This design was run with modified .lib files in place of the original ASAP7 PDK's. Gate delays, capacitances and power were changed (see the excerpt below), so these are not the results of the original ASAP7. The PDK's .lef, .gds and wire RC files are unchanged.

File: config.mk
export PLATFORM = asap7
export DESIGN_NAME = alu16_arbiter_flat
export DESIGN_NICKNAME = d
export VERILOG_FILES = /design/src/rtl/alu16_arbiter_pkg.sv /design/src/rtl/alu16_arbiter_if.sv /design/src/rtl/alu16.sv /design/src/rtl/alu16_arbiter_rr_pick.sv /design/src/rtl/alu16_arbiter.sv /design/src/flat_wrapper.sv
export SDC_FILE = /design/constraint.sdc
export NUM_CORES = 1
export LEC_CHECK = 0
export BC_NLDM_LIB_FILES = /design/modified/asap7sc7p5t_AO_RVT_FF_nldm_211120.lib /design/modified/asap7sc7p5t_INVBUF_RVT_FF_nldm_220122.lib /design/modified/asap7sc7p5t_OA_RVT_FF_nldm_211120.lib /design/modified/asap7sc7p5t_SIMPLE_RVT_FF_nldm_211120.lib /design/modified/asap7sc7p5t_SEQ_RVT_FF_nldm_220123.lib
export BUFFER_PORTS_ARGS = -buffer_cell BUFx3_ASAP7_75t_R
export CORE_MARGIN = 1
export CORE_UTILIZATION = 49
export CORNER = BC
export DETAILED_ROUTE_END_ITERATION = 10
export PLACE_DENSITY = 0.8
export SYNTH_ARGS = -nofsm -noshare
export SYNTH_HDL_FRONTEND = slang
export SYNTH_SLANG_ARGS = --single-unit
File: constraint.sdc
# times in ps, capacitances in fF
create_clock -name clk -period 290 [get_ports clk]
set_clock_uncertainty 10 [all_clocks]
set_input_delay 43.5 -clock clk [delete_from_list [all_inputs] [get_ports clk]]
set_output_delay 43.5 -clock clk [all_outputs]
set_load 5 [all_outputs]
File: src/rtl/alu16_arbiter_pkg.sv
// alu16_arbiter_pkg: shared state encoding, flag bit positions and datapath width
package alu16_arbiter_pkg;
  localparam int ALU_W = 16;
  localparam int FLG_S = 4;
  localparam int FLG_Z = 3;
  localparam int FLG_C = 2;
  localparam int FLG_P = 1;
  localparam int FLG_V = 0;
  typedef enum logic [1:0] {IDLE = 2'd0, EXEC = 2'd1, RESP = 2'd2} state_t;
endpackage

File: src/rtl/alu16_arbiter_if.sv
// alu16_arbiter_if: request and response bundle between requesters and the shared alu16 arbiter
interface alu16_arbiter_if #(parameter int NREQ = 4, parameter int IDW = 2);
  logic [NREQ-1:0] req;
  logic [16*NREQ-1:0] req_x;
  logic [16*NREQ-1:0] req_y;
  logic [NREQ-1:0] req_ack;
  logic busy;
  logic rsp_valid;
  logic rsp_ready;
  logic [IDW-1:0] rsp_id;
  logic [15:0] rsp_z;
  logic [4:0] rsp_flags;
  modport master (output req, req_x, req_y, rsp_ready, input req_ack, busy, rsp_valid, rsp_id, rsp_z, rsp_flags);
  modport slave (input req, req_x, req_y, rsp_ready, output req_ack, busy, rsp_valid, rsp_id, rsp_z, rsp_flags);
endinterface

File: src/rtl/alu16.sv
// alu16: combinational 16-bit adder with {sign, zero, carry, parity, overflow} flags
module alu16
  import alu16_arbiter_pkg::*;
(
  input  logic [ALU_W-1:0] x,
  input  logic [ALU_W-1:0] y,
  output logic [ALU_W-1:0] z,
  output logic [4:0]       flags
);
  logic c;
  assign {c, z} = {1'b0, x} + {1'b0, y};
  always_comb begin
    flags        = '0;
    flags[FLG_S] = z[ALU_W-1];
    flags[FLG_Z] = z == '0;
    flags[FLG_C] = c;
    flags[FLG_P] = ~^z;
    flags[FLG_V] = (x[ALU_W-1] == y[ALU_W-1]) && (z[ALU_W-1] != x[ALU_W-1]);
  end
endmodule

File: src/rtl/alu16_arbiter_rr_pick.sv
// alu16_arbiter_rr_pick: round-robin pick starting just after the last-granted requester
module alu16_arbiter_rr_pick #(
  parameter int NREQ = 4,
  parameter int IDW  = 2
) (
  input  logic [NREQ-1:0] req,
  input  logic [IDW-1:0]  last,
  output logic [NREQ-1:0] grant,
  output logic [IDW-1:0]  idx,
  output logic            any
);
  logic [IDW-1:0] j;
  // scan farthest-first so the nearest requester after last overrides
  always_comb begin
    grant = '0;
    idx   = '0;
    j     = '0;
    for (int k = NREQ; k >= 1; k--) begin
      j = IDW'((int'(last) + k) % NREQ);
      if (req[j]) begin
        grant    = '0;
        grant[j] = 1'b1;
        idx      = j;
      end
    end
  end
  assign any = |req;
endmodule

File: src/rtl/alu16_arbiter.sv
// alu16_arbiter: round-robin sharing of one alu16 among NREQ requesters, one operation in flight
module alu16_arbiter
  import alu16_arbiter_pkg::*;
#(
  parameter int NREQ = 4,
  parameter int IDW  = 2
) (
  input logic clk,
  input logic rst_n,
  alu16_arbiter_if.slave bus
);
  state_t state;
  logic [ALU_W-1:0] op_x, op_y, z;
  logic [IDW-1:0] op_id, last, idx;
  logic [NREQ-1:0] grant;
  logic [4:0] flags;
  logic any;
  alu16_arbiter_rr_pick #(.NREQ(NREQ), .IDW(IDW)) u_pick (
    .req(bus.req), .last(last), .grant(grant), .idx(idx), .any(any)
  );
  alu16 u_alu (.x(op_x), .y(op_y), .z(z), .flags(flags));
  // accept pulse coincides with the cycle whose operands get latched
  assign bus.req_ack = (state == IDLE && rst_n) ? grant : '0;
  always_ff @(posedge clk) begin
    if (!rst_n) begin
      state         <= IDLE;
      bus.busy      <= 1'b0;
      bus.rsp_valid <= 1'b0;
      bus.rsp_id    <= '0;
      bus.rsp_z     <= '0;
      bus.rsp_flags <= '0;
      op_x          <= '0;
      op_y          <= '0;
      op_id         <= '0;
      last          <= IDW'(NREQ - 1);
    end else begin
      case (state)
        IDLE: if (any) begin
          op_x     <= bus.req_x[int'(idx)*ALU_W +: ALU_W];
          op_y     <= bus.req_y[int'(idx)*ALU_W +: ALU_W];
          op_id    <= idx;
          bus.busy <= 1'b1;
          state    <= EXEC;
        end
        EXEC: begin
          bus.rsp_z     <= z;
          bus.rsp_flags <= flags;
          bus.rsp_id    <= op_id;
          bus.rsp_valid <= 1'b1;
          last          <= op_id;
          state         <= RESP;
        end
        RESP: if (bus.rsp_ready) begin
          bus.rsp_valid <= 1'b0;
          bus.busy      <= 1'b0;
          state         <= IDLE;
        end
        default: state <= IDLE;
      endcase
    end
  end
endmodule
File: src/flat_wrapper.sv
// flat-port wrapper written by rule: the top's interface ports become plain ports
module alu16_arbiter_flat import alu16_arbiter_pkg::*;
#(
  parameter int NREQ = 4,
  parameter int IDW  = 2
)
  (clk, rst_n, bus_req, bus_req_x, bus_req_y, bus_rsp_ready, bus_req_ack, bus_busy, bus_rsp_valid, bus_rsp_id, bus_rsp_z, bus_rsp_flags);
  alu16_arbiter_if #(.NREQ(NREQ), .IDW(IDW)) bus_i ();
  input logic clk;
  input logic rst_n;
  input wire logic [$bits(bus_i.req)-1:0] bus_req;
  input wire logic [$bits(bus_i.req_x)-1:0] bus_req_x;
  input wire logic [$bits(bus_i.req_y)-1:0] bus_req_y;
  input wire logic [$bits(bus_i.rsp_ready)-1:0] bus_rsp_ready;
  output wire logic [$bits(bus_i.req_ack)-1:0] bus_req_ack;
  output wire logic [$bits(bus_i.busy)-1:0] bus_busy;
  output wire logic [$bits(bus_i.rsp_valid)-1:0] bus_rsp_valid;
  output wire logic [$bits(bus_i.rsp_id)-1:0] bus_rsp_id;
  output wire logic [$bits(bus_i.rsp_z)-1:0] bus_rsp_z;
  output wire logic [$bits(bus_i.rsp_flags)-1:0] bus_rsp_flags;
  assign bus_i.req = bus_req;
  assign bus_i.req_x = bus_req_x;
  assign bus_i.req_y = bus_req_y;
  assign bus_i.rsp_ready = bus_rsp_ready;
  assign bus_req_ack = bus_i.req_ack;
  assign bus_busy = bus_i.busy;
  assign bus_rsp_valid = bus_i.rsp_valid;
  assign bus_rsp_id = bus_i.rsp_id;
  assign bus_rsp_z = bus_i.rsp_z;
  assign bus_rsp_flags = bus_i.rsp_flags;
  alu16_arbiter #(.NREQ(NREQ), .IDW(IDW)) u_core (.clk(clk), .rst_n(rst_n), .bus(bus_i));
endmodule
File: asap7_excerpts/config.mk
# From asap7/config.mk (excerpt)
# The design's config.mk overrides what is set with ?=.
export DONT_USE_CELLS          = *x1p*_ASAP7* *xp*_ASAP7*
export DONT_USE_CELLS          += SDF* ICG*
export PLACE_DENSITY ?= 0.60
export MIN_ROUTING_LAYER       ?= M2
export MIN_CLK_ROUTING_LAYER   ?= M4
export MAX_ROUTING_LAYER       ?= M7
File: asap7_excerpts/tech.lef
# From asap7/lef/asap7_tech_1x_201209.lef (excerpt)
LAYER M1
  TYPE ROUTING ;
  DIRECTION VERTICAL ;
  PITCH 0.036 ;
  WIDTH 0.018 ;
END M1
LAYER M2
  TYPE ROUTING ;
  DIRECTION HORIZONTAL ;
  WIDTH 0.018 ;
  PITCH 0.045 0.036 ;
END M2
LAYER M3
  TYPE ROUTING ;
  DIRECTION VERTICAL ;
  PITCH 0.036 ;
  WIDTH 0.018 ;
END M3
LAYER M4
  TYPE ROUTING ;
  DIRECTION HORIZONTAL ;
  PITCH 0.048 ;
  WIDTH 0.024 ;
END M4
LAYER M5
  TYPE ROUTING ;
  DIRECTION VERTICAL ;
  PITCH 0.048 ;
  WIDTH 0.024 ;
END M5
LAYER M6
  TYPE ROUTING ;
  DIRECTION HORIZONTAL ;
  PITCH 0.064 ;
  WIDTH 0.032 ;
END M6
LAYER M7
  TYPE ROUTING ;
  DIRECTION VERTICAL ;
  PITCH 0.064 ;
  WIDTH 0.032 ;
  TYPE ROUTING ;
  DIRECTION VERTICAL ;
END M7
# From asap7/lef/asap7sc7p5t_28_R_1x_220121a.lef (excerpt)
SITE asap7sc7p5t
  CLASS CORE ;
  SIZE 0.054 BY 0.270 ;
END asap7sc7p5t
File: asap7_excerpts/setRC.tcl
# From asap7/setRC.tcl (excerpt)
# kohm/um and fF/um, for estimates until the routed wires are extracted.
set_layer_rc -layer M2 -resistance 4.62311E-02 -capacitance 1.84542E-01
set_layer_rc -layer M3 -resistance 3.63251E-02 -capacitance 1.53955E-01
set_layer_rc -layer M4 -resistance 2.03083E-02 -capacitance 1.89434E-01
set_layer_rc -layer M5 -resistance 1.93005E-02 -capacitance 1.71593E-01
set_layer_rc -layer M6 -resistance 1.18619E-02 -capacitance 1.76146E-01
set_layer_rc -layer M7 -resistance 1.25311E-02 -capacitance 1.47030E-01
set_wire_rc -signal -resistance 3.23151E-02 -capacitance 1.73323E-01
set_wire_rc -clock -resistance 5.13971E-02 -capacitance 1.44549E-01
File: asap7_excerpts/modified/cells.lib
/* Modified .lib (not the original ASAP7 values) */
/* Excerpt of the modified library that the flow read. Cells: for some kinds of gate, the type with
   the most instances after synthesis. Some cells of the worst setup path after synthesis are
   included. Delay tables are given for some arcs of that path, cut to the rows and columns near its
   slews and loads. Of an arc's conditions, only those that set its delay on the path are kept.
   Further tables are examples, with their first few index points only. All files have the units and
   conditions of the first. Other cells, attributes and tables are omitted. */
/* /design/modified/asap7sc7p5t_AO_RVT_FF_nldm_211120.lib (modified) */
library (asap7sc7p5t_AO_RVT_FF_nldm_211120) {
  delay_model : table_lookup;
  capacitive_load_unit (1,ff);
  leakage_power_unit : "1pW";
  time_unit : "1ps";
  voltage_unit : "1V";
  input_threshold_pct_fall : 50;
  input_threshold_pct_rise : 50;
  nom_voltage : 0.77;
  output_threshold_pct_fall : 50;
  output_threshold_pct_rise : 50;
  slew_lower_threshold_pct_fall : 10;
  slew_lower_threshold_pct_rise : 10;
  slew_upper_threshold_pct_fall : 90;
  slew_upper_threshold_pct_rise : 90;
  lu_table_template (delay_template_7x7_x1) {
    variable_1 : input_net_transition;
    variable_2 : total_output_net_capacitance;
  }
  power_lut_template (power_template_7x7_x1) {
    variable_1 : input_transition_time;
    variable_2 : total_output_net_capacitance;
  }
  cell (AO21x1_ASAP7_75t_R) {
    area : 0.08748;
    leakage_power () {
      value : 54.9501;
    }
    pin (Y) {
      direction : output;
      function : "(A1 * A2) + (B)";
      timing () {
        related_pin : "A2";
        timing_sense : positive_unate;
        timing_type : combinational;
        cell_rise (delay_template_7x7_x1) {
          index_1 ("5, 10, 20");
          index_2 ("0.72, 1.44, 2.88");
          values ( \
            "8.30163, 9.8228, 12.5476", \
            "9.22791, 10.747, 13.4746", \
            "10.682, 12.2383, 14.9851" \
          );
        }
      }
      internal_power () {
        related_pin : "B";
        when : "(!A1 * !A2)";
        rise_power (power_template_7x7_x1) {
          index_1 ("5, 10");
          index_2 ("0.72, 1.44");
          values ( \
            "0.0884397, 0.0926003", \
            "0.0841932, 0.0876168" \
          );
        }
      }
    }
    pin (A1) {
      direction : input;
      capacitance : 0.613808;
      rise_capacitance : 0.613808;
      fall_capacitance : 0.605481;
    }
    pin (A2) {
      direction : input;
      capacitance : 0.627831;
      rise_capacitance : 0.627831;
      fall_capacitance : 0.627661;
    }
    pin (B) {
      direction : input;
      capacitance : 0.628118;
      rise_capacitance : 0.62055;
      fall_capacitance : 0.628118;
    }
  }
}
/* /design/modified/asap7sc7p5t_INVBUF_RVT_FF_nldm_220122.lib (modified) */
library (asap7sc7p5t_INVBUF_RVT_FF_nldm_211120) {
  lu_table_template (delay_template_7x7_x1) {
    variable_1 : input_net_transition;
    variable_2 : total_output_net_capacitance;
  }
  cell (BUFx2_ASAP7_75t_R) {
    area : 0.0729;
    leakage_power () {
      value : 57.4059;
    }
    pin (Y) {
      direction : output;
      function : "A";
      timing () {
        related_pin : "A";
        timing_sense : positive_unate;
        timing_type : combinational;
        cell_rise (delay_template_7x7_x1) {
          index_1 ("5, 10");
          index_2 ("1.44, 2.88");
          values ( \
            "9.75308, 11.5108", \
            "10.925, 12.6782" \
          );
        }
      }
    }
    pin (A) {
      direction : input;
      capacitance : 0.565501;
      rise_capacitance : 0.565501;
      fall_capacitance : 0.565172;
    }
  }
  cell (INVx1_ASAP7_75t_R) {
    area : 0.04374;
    leakage_power () {
      value : 18.5912;
    }
    pin (Y) {
      direction : output;
      function : "!A";
      timing () {
        related_pin : "A";
        timing_sense : negative_unate;
        timing_type : combinational;
        cell_rise (delay_template_7x7_x1) {
          index_1 ("5, 10");
          index_2 ("0.72, 1.44");
          values ( \
            "3.7066, 5.11599", \
            "4.76141, 6.31614" \
          );
        }
      }
    }
    pin (A) {
      direction : input;
      capacitance : 0.519624;
      rise_capacitance : 0.519595;
      fall_capacitance : 0.519624;
    }
  }
}
/* /design/modified/asap7sc7p5t_OA_RVT_FF_nldm_211120.lib (modified) */
library (asap7sc7p5t_OA_RVT_FF_nldm_211120) {
  lu_table_template (delay_template_7x7_x1) {
    variable_1 : input_net_transition;
    variable_2 : total_output_net_capacitance;
  }
  cell (OA21x2_ASAP7_75t_R) {
    area : 0.10206;
    leakage_power () {
      value : 91.1626;
    }
    pin (Y) {
      direction : output;
      function : "(A1 * B) + (A2 * B)";
      timing () {
        related_pin : "A1";
        timing_sense : positive_unate;
        timing_type : combinational;
        cell_rise (delay_template_7x7_x1) {
          index_1 ("5, 10");
          index_2 ("1.44, 2.88, 5.76");
          values ( \
            "12.1507, 14.1166, 17.4842", \
            "13.286, 15.2525, 18.6174" \
          );
        }
      }
    }
    pin (A1) {
      direction : input;
      capacitance : 0.439033;
      rise_capacitance : 0.433185;
      fall_capacitance : 0.439033;
    }
    pin (A2) {
      direction : input;
      capacitance : 0.460428;
      rise_capacitance : 0.460428;
      fall_capacitance : 0.460379;
    }
    pin (B) {
      direction : input;
      capacitance : 0.451788;
      rise_capacitance : 0.451788;
      fall_capacitance : 0.446769;
    }
  }
}
/* /design/modified/asap7sc7p5t_SIMPLE_RVT_FF_nldm_211120.lib (modified) */
library (asap7sc7p5t_SIMPLE_RVT_FF_nldm_250407) {
  lu_table_template (delay_template_7x7) {
    variable_1 : input_net_transition;
    variable_2 : total_output_net_capacitance;
  }
  power_lut_template (power_template_7x7) {
    variable_1 : input_transition_time;
    variable_2 : total_output_net_capacitance;
  }
  cell (AND2x2_ASAP7_75t_R) {
    area : 0.08748;
    cell_leakage_power : 80.4228;
    leakage_power () {
      value : 80.4228;
    }
    pin (Y) {
      direction : output;
      function : "(A * B)";
      internal_power () {
        related_pin : "B";
        rise_power (power_template_7x7) {
          index_1 ("5, 10, 20");
          index_2 ("1.44, 2.88");
          values ( \
            "0.502402, 0.519179", \
            "0.494806, 0.50947", \
            "0.485245, 0.494316" \
          );
        }
      }
    }
    pin (A) {
      direction : input;
      capacitance : 0.424145;
      rise_capacitance : 0.424145;
      fall_capacitance : 0.415677;
    }
    pin (B) {
      direction : input;
      capacitance : 0.432758;
      rise_capacitance : 0.432104;
      fall_capacitance : 0.432758;
    }
  }
  cell (AND2x4_ASAP7_75t_R) {
    area : 0.1458;
    pin (Y) {
      direction : output;
      function : "(A * B)";
      timing () {
        related_pin : "B";
        timing_sense : positive_unate;
        timing_type : combinational;
        cell_rise (delay_template_7x7) {
          index_1 ("5, 10");
          index_2 ("2.88, 5.76");
          values ( \
            "10.1154, 11.9125", \
            "11.1645, 12.9588" \
          );
        }
      }
    }
    pin (A) {
      direction : input;
      capacitance : 0.846218;
      rise_capacitance : 0.846218;
      fall_capacitance : 0.82926;
    }
    pin (B) {
      direction : input;
      capacitance : 0.815475;
      rise_capacitance : 0.814027;
      fall_capacitance : 0.815475;
    }
  }
  cell (FAx1_ASAP7_75t_R) {
    area : 0.20412;
    pin (CON) {
      direction : output;
      function : "(!A * !B) + (!A * !CI) + (!B * !CI)";
      timing () {
        related_pin : "CI";
        timing_sense : negative_unate;
        timing_type : combinational;
        when : "(!A * B)";
        cell_rise (delay_template_7x7) {
          index_1 ("5, 10");
          index_2 ("0.72, 1.44");
          values ( \
            "7.68064, 9.89349", \
            "8.49311, 10.7203" \
          );
        }
      }
    }
    pin (SN) {
      direction : output;
      function : "(A * B * !CI) + (A * !B * CI) + (!A * B * CI) + (!A * !B * !CI)";
    }
    pin (A) {
      direction : input;
      capacitance : 2.12501;
      rise_capacitance : 2.12501;
      fall_capacitance : 2.12306;
    }
    pin (B) {
      direction : input;
      capacitance : 2.33166;
      rise_capacitance : 2.32826;
      fall_capacitance : 2.33166;
    }
    pin (CI) {
      direction : input;
      capacitance : 1.71734;
      rise_capacitance : 1.715;
      fall_capacitance : 1.71734;
    }
  }
  cell (MAJx2_ASAP7_75t_R) {
    area : 0.13122;
    cell_leakage_power : 75.4583;
    leakage_power () {
      value : 75.4583;
    }
    pin (Y) {
      direction : output;
      function : "(A * B) + (A * C) + (B * C)";
    }
    pin (A) {
      direction : input;
      capacitance : 0.686493;
      rise_capacitance : 0.686493;
      fall_capacitance : 0.686174;
    }
    pin (B) {
      direction : input;
      capacitance : 1.30073;
      rise_capacitance : 1.28924;
      fall_capacitance : 1.30073;
    }
    pin (C) {
      direction : input;
      capacitance : 1.12014;
      rise_capacitance : 1.11749;
      fall_capacitance : 1.12014;
    }
  }
  cell (NAND2x1_ASAP7_75t_R) {
    area : 0.08748;
    cell_leakage_power : 77.4042;
    leakage_power () {
      value : 77.4042;
    }
    pin (Y) {
      direction : output;
      function : "(!A) + (!B)";
      timing () {
        related_pin : "A";
        timing_sense : negative_unate;
        timing_type : combinational;
        cell_rise (delay_template_7x7) {
          index_1 ("5, 10");
          index_2 ("0.72, 1.44, 2.88");
          values ( \
            "5.58356, 7.02518, 9.8275", \
            "6.76367, 8.2139, 11.0353" \
          );
        }
      }
    }
    pin (A) {
      direction : input;
      capacitance : 1.12214;
      rise_capacitance : 1.12214;
      fall_capacitance : 1.08712;
    }
    pin (B) {
      direction : input;
      capacitance : 1.12377;
      rise_capacitance : 1.1221;
      fall_capacitance : 1.12377;
    }
  }
  cell (NOR2x1_ASAP7_75t_R) {
    area : 0.08748;
    cell_leakage_power : 22.9365;
    leakage_power () {
      value : 22.9365;
    }
    pin (Y) {
      direction : output;
      function : "(!A * !B)";
      timing () {
        related_pin : "A";
        timing_sense : negative_unate;
        timing_type : combinational;
        cell_rise (delay_template_7x7) {
          index_1 ("5, 10");
          index_2 ("0.72, 1.44, 2.88");
          values ( \
            "6.17799, 7.89804, 11.2622", \
            "7.28769, 9.06264, 12.4437" \
          );
        }
      }
    }
    pin (A) {
      direction : input;
      capacitance : 1.10033;
      rise_capacitance : 1.06328;
      fall_capacitance : 1.10033;
    }
    pin (B) {
      direction : input;
      capacitance : 1.11523;
      rise_capacitance : 1.11523;
      fall_capacitance : 1.11325;
    }
  }
  cell (OR2x2_ASAP7_75t_R) {
    area : 0.08748;
    pin (Y) {
      direction : output;
      function : "(A) + (B)";
      timing () {
        related_pin : "B";
        timing_sense : positive_unate;
        timing_type : combinational;
        cell_fall (delay_template_7x7) {
          index_1 ("20, 40");
          index_2 ("1.44, 2.88");
          values ( \
            "20.7449, 23.1828", \
            "25.3558, 27.8826" \
          );
        }
      }
    }
    pin (A) {
      direction : input;
      capacitance : 0.591343;
      rise_capacitance : 0.578356;
      fall_capacitance : 0.591343;
    }
    pin (B) {
      direction : input;
      capacitance : 0.589203;
      rise_capacitance : 0.589203;
      fall_capacitance : 0.588615;
    }
  }
  cell (OR3x1_ASAP7_75t_R) {
    area : 0.08748;
    cell_leakage_power : 50.9647;
    leakage_power () {
      value : 50.9647;
    }
    pin (Y) {
      direction : output;
      function : "(A) + (B) + (C)";
    }
    pin (A) {
      direction : input;
      capacitance : 0.673306;
      rise_capacitance : 0.673306;
      fall_capacitance : 0.672041;
    }
    pin (B) {
      direction : input;
      capacitance : 0.631583;
      rise_capacitance : 0.619504;
      fall_capacitance : 0.631583;
    }
    pin (C) {
      direction : input;
      capacitance : 0.665656;
      rise_capacitance : 0.652158;
      fall_capacitance : 0.665656;
    }
  }
  cell (XNOR2x1_ASAP7_75t_R) {
    area : 0.17496;
    pin (Y) {
      direction : output;
      function : "(A * B) + (!A * !B)";
      timing () {
        related_pin : "B";
        timing_sense : positive_unate;
        timing_type : combinational;
        when : "A";
        cell_rise (delay_template_7x7) {
          index_1 ("5, 10, 20, 40");
          index_2 ("0.72, 1.44");
          values ( \
            "13.4629, 14.8221", \
            "14.3326, 15.6878", \
            "15.9513, 17.3208", \
            "18.3485, 19.7441" \
          );
        }
      }
    }
    pin (A) {
      direction : input;
      capacitance : 1.12642;
      rise_capacitance : 1.09651;
      fall_capacitance : 1.12642;
    }
    pin (B) {
      direction : input;
      capacitance : 1.13849;
      rise_capacitance : 1.12892;
      fall_capacitance : 1.13849;
    }
  }
  cell (XOR2x2_ASAP7_75t_R) {
    area : 0.16038;
    cell_leakage_power : 149.834;
    leakage_power () {
      value : 149.834;
    }
    pin (Y) {
      direction : output;
      function : "(A * !B) + (!A * B)";
    }
    pin (A) {
      direction : input;
      capacitance : 0.667203;
      rise_capacitance : 0.615542;
      fall_capacitance : 0.667203;
    }
    pin (B) {
      direction : input;
      capacitance : 0.724766;
      rise_capacitance : 0.724766;
      fall_capacitance : 0.720384;
    }
  }
}
/* /design/modified/asap7sc7p5t_SEQ_RVT_FF_nldm_220123.lib (modified) */
library (asap7sc7p5t_SEQ_RVT_FF_nldm_220123) {
  lu_table_template (delay_template_7x7) {
    variable_1 : input_net_transition;
    variable_2 : total_output_net_capacitance;
  }
  power_lut_template (passive_power_template_7x1) {
    variable_1 : input_transition_time;
  }
  cell (DFFHQNx1_ASAP7_75t_R) {
    area : 0.2916;
    leakage_power () {
      value : 78.363;
    }
    pin (QN) {
      direction : output;
      function : "IQN";
      timing () {
        related_pin : "CLK";
        timing_sense : non_unate;
        timing_type : rising_edge;
        cell_fall (delay_template_7x7) {
          index_1 ("5, 10");
          index_2 ("1.44, 2.88, 5.76");
          values ( \
            "29.347, 34.0837, 41.3489", \
            "30.6, 35.3379, 42.6023" \
          );
        }
      }
    }
    pin (CLK) {
      direction : input;
      capacitance : 0.51679;
      rise_capacitance : 0.512275;
      fall_capacitance : 0.51679;
      internal_power () {
        when : "(!D * !QN)";
        fall_power (passive_power_template_7x1) {
          index_1 ("5, 10");
          values ( \
            "0.510957, 0.506832" \
          );
        }
      }
    }
    pin (D) {
      direction : input;
      capacitance : 0.615136;
      rise_capacitance : 0.615136;
      fall_capacitance : 0.613063;
    }
    ff (IQN,IQNN) {
      clocked_on : "CLK";
      next_state : "!D";
    }
  }
}
Results with the modified .lib:
### The excerpt's cells in the synthesized netlist

Instances and area:

| cell type | count | area (µm²) |
|---|---|---|
| AND2x2 | 95 | 8.311 |
| AO21x1 | 86 | 7.523 |
| DFFHQNx1 | 62 | 18.079 |
| BUFx2 | 60 | 4.374 |
| INVx1 | 55 | 2.406 |
| OA21x2 | 34 | 3.470 |
| NOR2x1 | 26 | 2.274 |
| NAND2x1 | 24 | 2.100 |
| OR3x1 | 18 | 1.575 |
| XOR2x2 | 16 | 2.566 |
| XNOR2x1 | 14 | 2.449 |
| MAJx2 | 12 | 1.575 |
| OR2x2 | 9 | 0.787 |
| FAx1 | 1 | 0.204 |
| AND2x4 | 1 | 0.146 |
| types not in the excerpt (16) | 104 | 13.268 |
| all cells | 617 | 71.107 |

### Cell delays on the worst setup path before layout

OpenSTA, ideal clock, no wires.

| start of the path | value |
|---|---|
| path kind | register -> register |
| clock arrival at the launching flip-flop | 0.0 ps |

Arcs:

| cell type | timing arc | edges | input slew (ps) | load (fF) | cell delay (ps) |
|---|---|---|---|---|---|
| DFFHQNx1 | CLK->QN | rise->fall | 0.0 | 2.84 | 32.7 |
| OR2x2 | B->Y | fall->fall | 20.1 | 1.72 | 21.2 |
| FAx1 | CI->CON | fall->rise | 8.9 | 1.20 | 9.8 |
| XNOR2x2 | B->Y | rise->fall | 18.1 | 0.62 | 24.3 |
| XNOR2x2 | B->Y | fall->rise | 6.4 | 2.14 | 20.5 |
| XNOR2x1 | A->Y | rise->rise | 10.5 | 1.13 | 15.6 |
| XNOR2x1 | B->Y | rise->rise | 12.6 | 1.13 | 15.5 |
| XNOR2x1 | B->Y | rise->rise | 13.3 | 1.13 | 15.6 |
| XNOR2x1 | B->Y | rise->rise | 13.3 | 1.13 | 15.6 |
| XNOR2x1 | B->Y | rise->rise | 12.7 | 1.13 | 15.5 |
| XNOR2x1 | B->Y | rise->rise | 12.9 | 1.13 | 15.6 |
| XNOR2x1 | B->Y | rise->rise | 14.8 | 1.13 | 15.9 |
| XNOR2x1 | B->Y | rise->rise | 13.0 | 1.13 | 15.6 |
| XNOR2x1 | B->Y | rise->rise | 12.9 | 1.13 | 15.6 |
| XNOR2x1 | B->Y | rise->rise | 12.7 | 0.63 | 14.6 |
| AO21x1 | A2->Y | rise->rise | 10.5 | 0.81 | 9.5 |
| AND2x4 | B->Y | rise->rise | 5.6 | 0.62 | 8.8 |

| at the end point | value |
|---|---|
| data arrival time | 282.0 ps |
| required time | 267.9 ps |
| path slack | -14.1 ps |

Results with the modified .lib:
==> impl_metrics.toml <==
[timing]
worst_case_setup_margin_in_the_final_layout_ps = -12.2
min_period_ps = 302
slew_viol_final = 0
max_fclk_mhz = 3310
worst_slew_margin_rel_pct = 65.2
finalSetupTns_ps = -12.2
rsz_0062_raised_after_global_routing = "yes"
setup_viol = 1
period_share_pct = 104
timing_worst_slew_pin_value_ps = 111
number_of_failing_hold_endpoints_at_the_final_stage = 0

[global_route]
global_route.usage.total_pct = 9.41
overflow = 0
grt_max_degree = 65
first_global_vias = 5548
grt_pass1_wl_um = 2450

[synthesis]
yosys_register_bits = 62
synth-warning-count = 1
synthesis.area_um2 = 71.1
synthesis.area_per_instance_um2 = 0.115
netlist-cell-type-count = 31
synth.net_count = 753
synth_flop_cell = "DFFHQNx1"
synth-async-reset-ratio_pct = 0
sequential_fraction_of_the_synthesis_area_pct = 25.4
netlist_instances = 617

[clocking]
clock_latency_late_sink_ps = 35
root_buf_cell = "BUFx4"
cts.path.max_buffers = 2
numCtsBuffers = 9
numClockSinks = 62
cts-resized-gates = 0
tritoncts_clock_tree = "done"
htree_levels = 3
path_clk_slew_ps = 13

[final_layout]
finalInstanceArea_um2 = 86.9
diodes = 0
post_layout_nonfiller_instances = 843
area_delta_synth_final_pct = 22.3
finish.net_count = 886
drive_gt1_share_pct = 54.6

[detailed_routing]
routedWlPerCell_um = 1.81
m3WireLength_um = 705
drt-vias-per-instance = 6.69
drt-initial-drc-count = 106
drtAntennaViolNets = 0
route.vias.total = 5643
m4_wire_len_um = 162
dr.pass1.iters = 4
routed_wl_um = 1530
route.detailed.drc = 0
routed.top_layer = "M5"
post_route_m2_wirelength_um = 583

[critical_path]
critical_path.slowest_cell = "DFFHQNx1"
critical-path-top-delay-family = "XOR/XNOR gates"
critPathRequiredTime_ps = 308
worst-r2r-cell-count = 16
path_class = "flip-flop to flip-flop"
reg2reg_to = "u_core.bus.rsp_flags[1]$_SDFFE_PN0P_"
critical_path.most_common_cell = "XNOR2x1"
cp_slowest_stage_delay_ps = 32
cp-start-kind = "flip-flop"
crit_chain = "OR2x2 > FAx1 > XNOR2x2 > XNOR2x2 > XNOR2x1 > XNOR2x1 > XNOR2x1 > XNOR2x1 > XNOR2x1 > XNOR2x1 > XNOR2x1 > XNOR2x1 > XNOR2x1 > XNOR2x1 > AO21x1 > AND2x4"
setup.worst_path.end_class = "flip-flop"
critical_path.max_fanout = 2
data_arrival_critical_path_ps = 320
rrSetupSlack_ps = -12
regToRegStartpoint = "u_core.op_y[0]$_SDFFE_PN0P_"
critical_path_buf_inv_count = 0

[hold_path]
hold_class = "input pin to flip-flop"
min_to = "u_core.op_y[9]$_SDFFE_PN0P_"
worst_hold_launch = "bus_req_y[25]"
whs_path_depth = 3

[pwr]
peakVddDrop_uv = 6190
power_per_cell_area_nw_per_um2 = 17400
static-leakage-power_nw = 43.6

[floorplan]
initial_core_util_pct = 49.9
die-area_um2 = 197
core.rowCount = 44
floorplan.die.width_um = 14.0
core_area_um2 = 142
io_pins = 164
die_h_um = 14.0

[placement]
placed_cell_area_um2 = 85.0
port_buffers = 163
place_inst = 825
dpl_worst_slack_ps = -13.4
gp_congestion = 0.579
place_hpwl_um = 1250

[outcome]
violations_in_the_final_reports = "setup timing"
status = "finished with violations"

[flow_run]
max-cap-violations = 0
## repair_timing
item,CTS,global route
setup endpoints to repair,1,1
pin swaps,1,0
hold buffers,0,0
setup buffers,1,1
cloned,0,0
## tightest hold or removal path, stage by stage
cell and delay, ps:
BUFx3 7, AO21x1 9, AO32x1 11
## how the worst max path moves through the flow
| stage | startpoint | endpoint | slack, ps | cells after the start |
|---|---|---|---|---|
| 6_report | u_core.op_y[0]$_SDFFE_PN0P_ | u_core.bus.rsp_flags[1]$_SDFFE_PN0P_ | -12 | 16 |
| 2_1_floorplan | u_core.op_y[0]$_SDFFE_PN0P_ | u_core.bus.rsp_flags[1]$_SDFFE_PN0P_ | -13 | 16 |
| 3_3_place_gp | u_core.op_y[0]$_SDFFE_PN0P_ | u_core.bus.rsp_flags[1]$_SDFFE_PN0P_ | -9 | 16 |
| 5_1_grt | u_core.op_y[0]$_SDFFE_PN0P_ | u_core.bus.rsp_flags[1]$_SDFFE_PN0P_ | -19 | 16 |
| 3_5_place_dp | u_core.op_y[0]$_SDFFE_PN0P_ | u_core.bus.rsp_flags[1]$_SDFFE_PN0P_ | -13 | 16 |
| 4_1_cts | u_core.op_y[0]$_SDFFE_PN0P_ | u_core.bus.rsp_flags[1]$_SDFFE_PN0P_ | -11 | 16 |
## metrics by stage
| step | util, % | total power, mW | hold WS (ps) |
|---|---|---|---|
| after floorplan | - | 1.15 | 18.9 |
| after global placement | 59.7 | 1.27 | 20.4 |
| after detailed placement | 59.7 | 1.28 | 20.6 |
| after CTS | 61.0 | 1.52 | 17.2 |
| after global routing | 61.0 | 1.56 | 16.7 |
| final | 61.0 | 1.51 | 18.0 |
## report_power, final
group	internal (mW)	leakage [nW]	switching, mW	total, mW
combinational	0.607	37.6	0.344	0.951
sequential	0.279	5.19	0.0430	0.322
clock	0.124	0.874	0.117	0.242
## cells by family after synthesis
kind of cell               count (synthesis)  share of synthesized area, %
buffers and inverters                    115                          9.53
and+or+nand+nor                          188                          23.4
xor gates and xnor gates                  44                          10.2
DFF                                       62                          25.4
adders and majority gates                 13                          2.50
AOI/OAI and AO/OA                        195                          28.9
## cell type report
class / count / area [um2]
fill: 784 / 55.5
clock inverter: 6 / 0.365
tap: 88 / 2.57
inverter: 55 / 2.41
multi-input combinational: 440 / 46.2
clock buffer: 10 / 1.36
sequential: 62 / 18.1
timing repair buffer: 182 / 15.9
## synthesized netlist by cell type, types with 9 or more instances
library cell  instances  area [um2]
AND3x1               10       0.875
AO21x1               86        7.52
OA211x2              33        3.85
AND2x2               95        8.31
XOR2x2               16        2.57
XNOR2x2              14        2.25
INVx1                55        2.41
OA21x2               34        3.47
OR3x1                18        1.57
MAJx2                12        1.57
BUFx2                60        4.37
NAND2x1              24        2.10
NOR2x1               26        2.27
XNOR2x1              14        2.45
OR2x2                 9       0.787
DFFHQNx1             62        18.1
AO22x1               20        2.62
## state kept, by name, indices dropped and copies added, names as in the netlist
name and count:
u_core.bus.rsp_z 15, u_core.bus.rsp_flags 5, u_core.op_y 16, u_core.bus.rsp_id 2
u_core.bus.busy 1, u_core.op_x 16, u_core.state 2, u_core.op_id 2
u_core.last 2, u_core.bus.rsp_valid 1
## layout by cell type, fill, tap and decap left out
cell      instances
BUFx3           182
AND2x2           95
AO21x1           86
DFFHQNx1         62
INVx1            57
OA21x2           34
OA211x2          33
NOR2x1           26
NAND2x1          24
AO22x1           20
OR3x1            18
XOR2x2           16
XNOR2x2          14
XNOR2x1          14
MAJx2            12
AND3x1           10
OR2x2             9
BUFx4             9
OAI21x1           6
AO32x1            6
INVx3             3
AO221x1           2
AOI221x1          2
AOI21x1           2
AND4x1            2
AOI211x1          2
NAND3x1           1
OA222x2           1
AO31x2            1
OR4x1             1
OR5x1             1
AND2x4            1
FAx1              1
INVx2             1
BUFx24            1
## metal layers
layer  global-route usage (%)  up-vias
M1                          -     2306
M2                       20.1     2908
M3                       18.4      343
M4                       4.25       86
M5                       3.23        0
M6                          0        0
M7                          0        -
(Power assumes the default switching activity.)
